`src/rtl/bin_act_packer.sv`:
```
// Packs binary neuron results into activation bytes and queues them in a 16-entry FWFT FIFO.
// Define BIN_PACK_MSB_FIRST_EN to place the first result of each byte in bit 7 instead of bit 0.
module bin_act_packer (
    input  logic        sys_clk,
    input  logic        sys_rst,
    input  logic [7:0]  neuron_out,
    input  logic        neuron_valid,
    input  logic [15:0] vec_length,
    input  logic        ovf_clear,
    output logic [7:0]  act_out,
    output logic        act_last,
    output logic        act_valid,
    input  logic        act_ready,
    output logic        pack_ready,
    output logic        ovf
);

    typedef enum logic {FILL, FLUSH} state_t;

    state_t      state;
    logic [2:0]  bit_cnt;
    logic [15:0] vec_cnt;
    logic [15:0] len_q;
    logic [7:0]  acc;

    logic [8:0]  mem [0:15];
    logic [3:0]  wr_ptr;
    logic [3:0]  rd_ptr;
    logic [4:0]  count;

    logic [15:0] len_cur;
    logic [15:0] len_eff;
    logic        vec_done;
    logic        byte_done;
    logic [2:0]  pos;
    logic [7:0]  acc_next;
    logic        push;
    logic        pop;
    logic        full;
    logic        wr_en;
    logic        drop;
    logic        unused_bits;

    assign unused_bits = ^neuron_out[7:1];

    // The length is latched on the first result, so use the live input for that one.
    always_comb begin
        len_cur = (vec_cnt == 16'd0) ? vec_length : len_q;
        len_eff = (len_cur == 16'd0) ? 16'd1 : len_cur;
    end

    assign vec_done  = (vec_cnt == len_eff - 16'd1);
    assign byte_done = (bit_cnt == 3'd7) || vec_done;

`ifdef BIN_PACK_MSB_FIRST_EN
    assign pos = 3'd7 - bit_cnt;
`else
    assign pos = bit_cnt;
`endif

    assign acc_next = acc | (neuron_out[0] ? (8'h01 << pos) : 8'h00);

    assign act_valid  = (count != 5'd0);
    assign pop        = act_valid && act_ready;
    assign full       = (count == 5'd16);
    assign push       = neuron_valid && byte_done;
    assign wr_en      = push && (!full || pop);
    assign drop       = push && full && !pop;
    assign pack_ready = (count <= 5'd14);
    assign act_out    = act_valid ? mem[rd_ptr][7:0] : 8'h00;
    assign act_last   = act_valid ? mem[rd_ptr][8] : 1'b0;

    always_ff @(posedge sys_clk or posedge sys_rst) begin
        if (sys_rst) begin
            state   <= FILL;
            bit_cnt <= 3'd0;
            vec_cnt <= 16'd0;
            len_q   <= 16'd0;
            acc     <= 8'h00;
        end else begin
            if (neuron_valid && vec_cnt == 16'd0)
                len_q <= vec_length;
            if (push) begin
                state   <= FLUSH;
                bit_cnt <= 3'd0;
                vec_cnt <= vec_done ? 16'd0 : vec_cnt + 16'd1;
                acc     <= 8'h00;
            end else if (neuron_valid) begin
                state   <= FILL;
                bit_cnt <= bit_cnt + 3'd1;
                vec_cnt <= vec_cnt + 16'd1;
                acc     <= acc_next;
            end else begin
                state   <= FILL;
            end
        end
    end

    always_ff @(posedge sys_clk) begin
        if (wr_en)
            mem[wr_ptr] <= {vec_done, acc_next};
    end

    always_ff @(posedge sys_clk or posedge sys_rst) begin
        if (sys_rst) begin
            wr_ptr <= 4'd0;
            rd_ptr <= 4'd0;
            count  <= 5'd0;
            ovf    <= 1'b0;
        end else begin
            if (wr_en)
                wr_ptr <= wr_ptr + 4'd1;
            if (pop)
                rd_ptr <= rd_ptr + 4'd1;
            if (wr_en && !pop)
                count <= count + 5'd1;
            else if (!wr_en && pop)
                count <= count - 5'd1;
            if (drop)
                ovf <= 1'b1;
            else if (ovf_clear)
                ovf <= 1'b0;
        end
    end

    // A flush cycle always starts a fresh byte.
    a_flush_fresh: assert property (@(posedge sys_clk) disable iff (sys_rst)
        state == FLUSH |-> (bit_cnt == 3'd0 && acc == 8'h00));

endmodule
```
`config.mk`:
```
export PLATFORM = asap7
export DESIGN_NAME = bin_act_packer
export DESIGN_NICKNAME = d
export VERILOG_FILES = /design/src/rtl/bin_act_packer.sv
export SDC_FILE = /design/constraint.sdc
export NUM_CORES = 1
export LEC_CHECK = 0
export ABC_AREA = 0
export BUFFER_PORTS_ARGS = -buffer_cell BUFx2_ASAP7_75t_R
export CAP_MARGIN = 20
export CORE_MARGIN = 2
export CORE_UTILIZATION = 39
export CORNER = TC
export CTS_CLUSTER_SIZE = 12
export DETAILED_ROUTE_END_ITERATION = 8
export PLACE_DENSITY = 0.54
export REMOVE_ABC_BUFFERS = 1
export SETUP_SLACK_MARGIN = 40.0
export SLEW_MARGIN = 20
export SYNTH_ARGS = -nofsm -noshare
export SYNTH_HDL_FRONTEND = slang
export SYNTH_SLANG_ARGS = --single-unit
```
`constraint.sdc`:
```
# times in ps, capacitances in fF
create_clock -name sys_clk -period 1493 [get_ports sys_clk]
set_input_delay 298.6 -clock sys_clk [delete_from_list [all_inputs] [get_ports sys_clk]]
set_output_delay 298.6 -clock sys_clk [all_outputs]
set_load 3 [all_outputs]
```
==> results.json <==
{
  "status": "finished clean",
  "cts_setup_buffers": 0,
  "vias": 11570,
  "dp_hpwl_mm": 2.573,
  "drive_gt1_share_pct": 28.88,
  "htreeDepth": 1,
  "synth_area_sq_um": 166.9,
  "final_common_cell": "DFFHQNx1",
  "powerDensity_nw_per_um2": 4534,
  "synthCells": 1291,
  "final_cell_mix": "DFFHQNx1 (144), OA21x2 (134), NAND2x1 (127)",
  "hold_class": "reg -> reg",
  "slew_headroom_pct": 19.56,
  "grt_setup_unrepaired": "no",
  "swShare_pct": 36.98,
  "worstSetupEndpointType": "primary output",
  "die_h_microns": 24.69,
  "whs_ps": 53.55,
  "grt_pass1_wl_mm": 5.880,
  "synth_cell_types": 40,
  "avgSynthCellArea_sq_um": 0.1293,
  "diodes": 0,
  "cts_hold_buf": 0,
  "area_delta_synth_final_pct": 5.416,
  "critPathRequiredTime_ps": 1194,
  "cp-start-kind": "flip-flop",
  "die-area_sq_um": 609.5,
  "fin_cells": 1492,
  "first_pass_iters": 4,
  "drt-initial-drc-count": 251,
  "post_cts_resized": 0,
  "synth_seq_cells": 201,
  "final_net_count": 1354,
  "regArea_sq_um": 63.60,
  "postRouteAntennaNets": 0,
  "slew_violations": 0,
  "finalCriticalPeriod_ps": 846.2,
  "cts.sinks": 201,
  "report.final.setup_viol": 0,
  "yosys_warnings": 1,
  "rows": 76,
  "clkPwrFrac_pct": 16.7,
  "tritoncts": "built",
  "fill_cells": 2117,
  "synth_async_sr_flop_share_pct": 28.36,
  "portBuffers": 33,
  "avgRoutedWirePerCell_microns": 2.609,
  "finalSetupTns_ps": 0,
  "pin_count": 41,
  "p_int_uw": 502.7,
  "coreArea_sq_um": 423.3,
  "cp_max_fo": 74,
  "post-place-ws_ps": 608.6,
  "ys.flop_type": "DFFHQNx1",
  "placed_cells": 1445,
  "clock_path_buffers": 3,
  "seq_area_frac_synth_pct": 38.10,
  "grt_overflow_total": 0,
  "maxCapViolations": 0,
  "cts_root_buf": "BUFx4",
  "grt_usage_pct": 7.464,
  "grt_max_degree": 75,
  "ir_drop_v": 0.001889,
  "worst_slack_ps": 646.8,
  "initial_core_util_pct": 39.44,
  "routed_wl_mm": 3.892,
  "gp_congestion": 0.5565,
  "r2r_setup_slack_ps": 712,
  "clk_latency_ps": 105,
  "worstSetupPathType": "reg -> out",
  "p_comb_share_pct": 44.9,
  "grt_pass1_vias": 10280,
  "hold_viol": 0,
  "p_leak_nw": 141.4,
  "worst_pin_slew_ps": 257.4,
  "clock.fmax_mhz": 1182,
  "die_x_microns": 24.69,
  "seqPwrFrac_pct": 38.4,
  "drc": 0,
  "multi_input_area_sq_um": 90.00,
  "switchingPower_uw": 295.1,
  "avgViaCountPerCell": 7.756,
  "crit_arrival_ps": 548,
  "path_clk_slew_ps": 16,
  "fin_crit_sh_pct": 56.68,
  "finClkSkew_ps": 10.68,
  "cts_buffers": 27
}
-- metrics by stage --
step / power [mW] / util, % / cell area, sq um
after global routing: 0.8281 / 41.57 / 176.0
after global placement: 0.6647 / 39.96 / 169.2
after floorplan: 0.6053 / - / 161.6
after CTS: 0.7976 / 41.42 / 175.3
after detailed placement: 0.6670 / 39.96 / 169.2
final: 0.7979 / 41.57 / 176.0
-- critical path, stage by stage, from the launching register on --
cell and delay (ps):
DFFASRHQNx1 54, BUFx3 86, BUFx3 58, BUFx16f 31, BUFx16f 30, NAND2x1 16
OA211x2 39, OR3x1 30, AND3x1 23, OA21x2 25, BUFx2 23
-- final cells by class --
class	instances	area share, %
clock buffers	42	3.356
clock inverters	3	0.1491
inverters	126	3.140
multi-input cells	868	51.15
flip-flops and latches	201	36.14
well taps	152	2.519
tie cells	57	1.417
repair buffers	43	2.129
-- sequential cells by signal, summed over array words and instances (netlist names) --
name     cells
mem        144
rd_ptr       4
vec_cnt     16
ovf          1
len_q       16
bit_cnt      3
wr_ptr       4
acc          8
count        5
-- cell families after synthesis --
kind of cell	after synthesis	share of synthesized area, %
DFF	201	38.10
AOI/OAI and AO/OA	434	28.57
and+or+nand+nor	395	21.57
buffers and inverters	221	7.957
other	1	0.02620
adders and majority gates	1	0.1223
xor gates and xnor gates	38	3.660
-- cell usage after synthesis, types with 2 or more instances --
cell | count | share of area, %
DFFHQNx1 | 144 | 25
OA21x2 | 134 | 8.2
NAND2x1 | 127 | 6.7
INVx1 | 126 | 3.3
AND3x1 | 92 | 4.8
OAI21x1 | 91 | 6.4
OA211x2 | 79 | 5.5
BUFx2 | 77 | 3.4
OR3x1 | 65 | 3.4
AO21x1 | 64 | 3.4
DFFASRHQNx1 | 57 | 13
AOI21x1 | 40 | 2.8
AND2x2 | 24 | 1.3
XNOR2x2 | 22 | 2.1
NOR2x1 | 21 | 1.1
OR2x2 | 16 | 0.84
XOR2x2 | 15 | 1.4
AND5x1 | 14 | 0.98
BUFx3 | 12 | 0.63
OR4x1 | 12 | 0.73
AND4x1 | 11 | 0.67
OR5x1 | 8 | 0.56
AOI22x1 | 7 | 0.61
AO22x1 | 4 | 0.31
BUFx6f | 4 | 0.35
OAI22x1 | 4 | 0.35
AO22x2 | 3 | 0.26
AOI211x1 | 3 | 0.31
AO32x1 | 2 | 0.14
BUFx12f | 2 | 0.31
NAND2x2 | 2 | 0.17
-- per-layer routing --
| metal | vias up | wire (microns) | share of wire, % | GRT usage [%] |
|---|---|---|---|---|
| M1 | 4487 | - | - | - |
| M2 | 6554 | 1596 | 41 | 17.52 |
| M3 | 474 | 1967 | 51 | 15.70 |
| M4 | 57 | 249 | 6.4 | 1.721 |
| M5 | 0 | 79 | 2.0 | 1.118 |
| M6 | 0 | 0 | 0 | 0 |
| M7 | - | 0 | 0 | 0 |
-- power groups by stage --
| stage | Sequential, mW | Clock, mW | Combinational [mW] |
|---|---|---|---|
| finish | 0.306 | 0.133 | 0.358 |
| global route | 0.311 | 0.141 | 0.377 |
| CTS | 0.307 | 0.135 | 0.356 |
| detailed placement | 0.312 | 0 | 0.355 |
| global placement | 0.311 | 0 | 0.353 |
| floorplan | 0.325 | 0 | 0.280 |
-- final timing paths --
| check | startpoint | to | cells after the start |
|---|---|---|---|
| max reg2reg | vec_cnt[2] | mem[10][0] | 13 |
| min | mem[11][7] | mem[11][7] | 1 |
| min in group asynchronous | sys_rst | len_q[2] | 3 |
| max | rd_ptr[1] | act_out[2] | 10 |
| max in group asynchronous | sys_rst | rd_ptr[3] | 3 |
| min reg2reg | mem[11][7] | mem[11][7] | 1 |
Power figures use the tool's default switching activity.
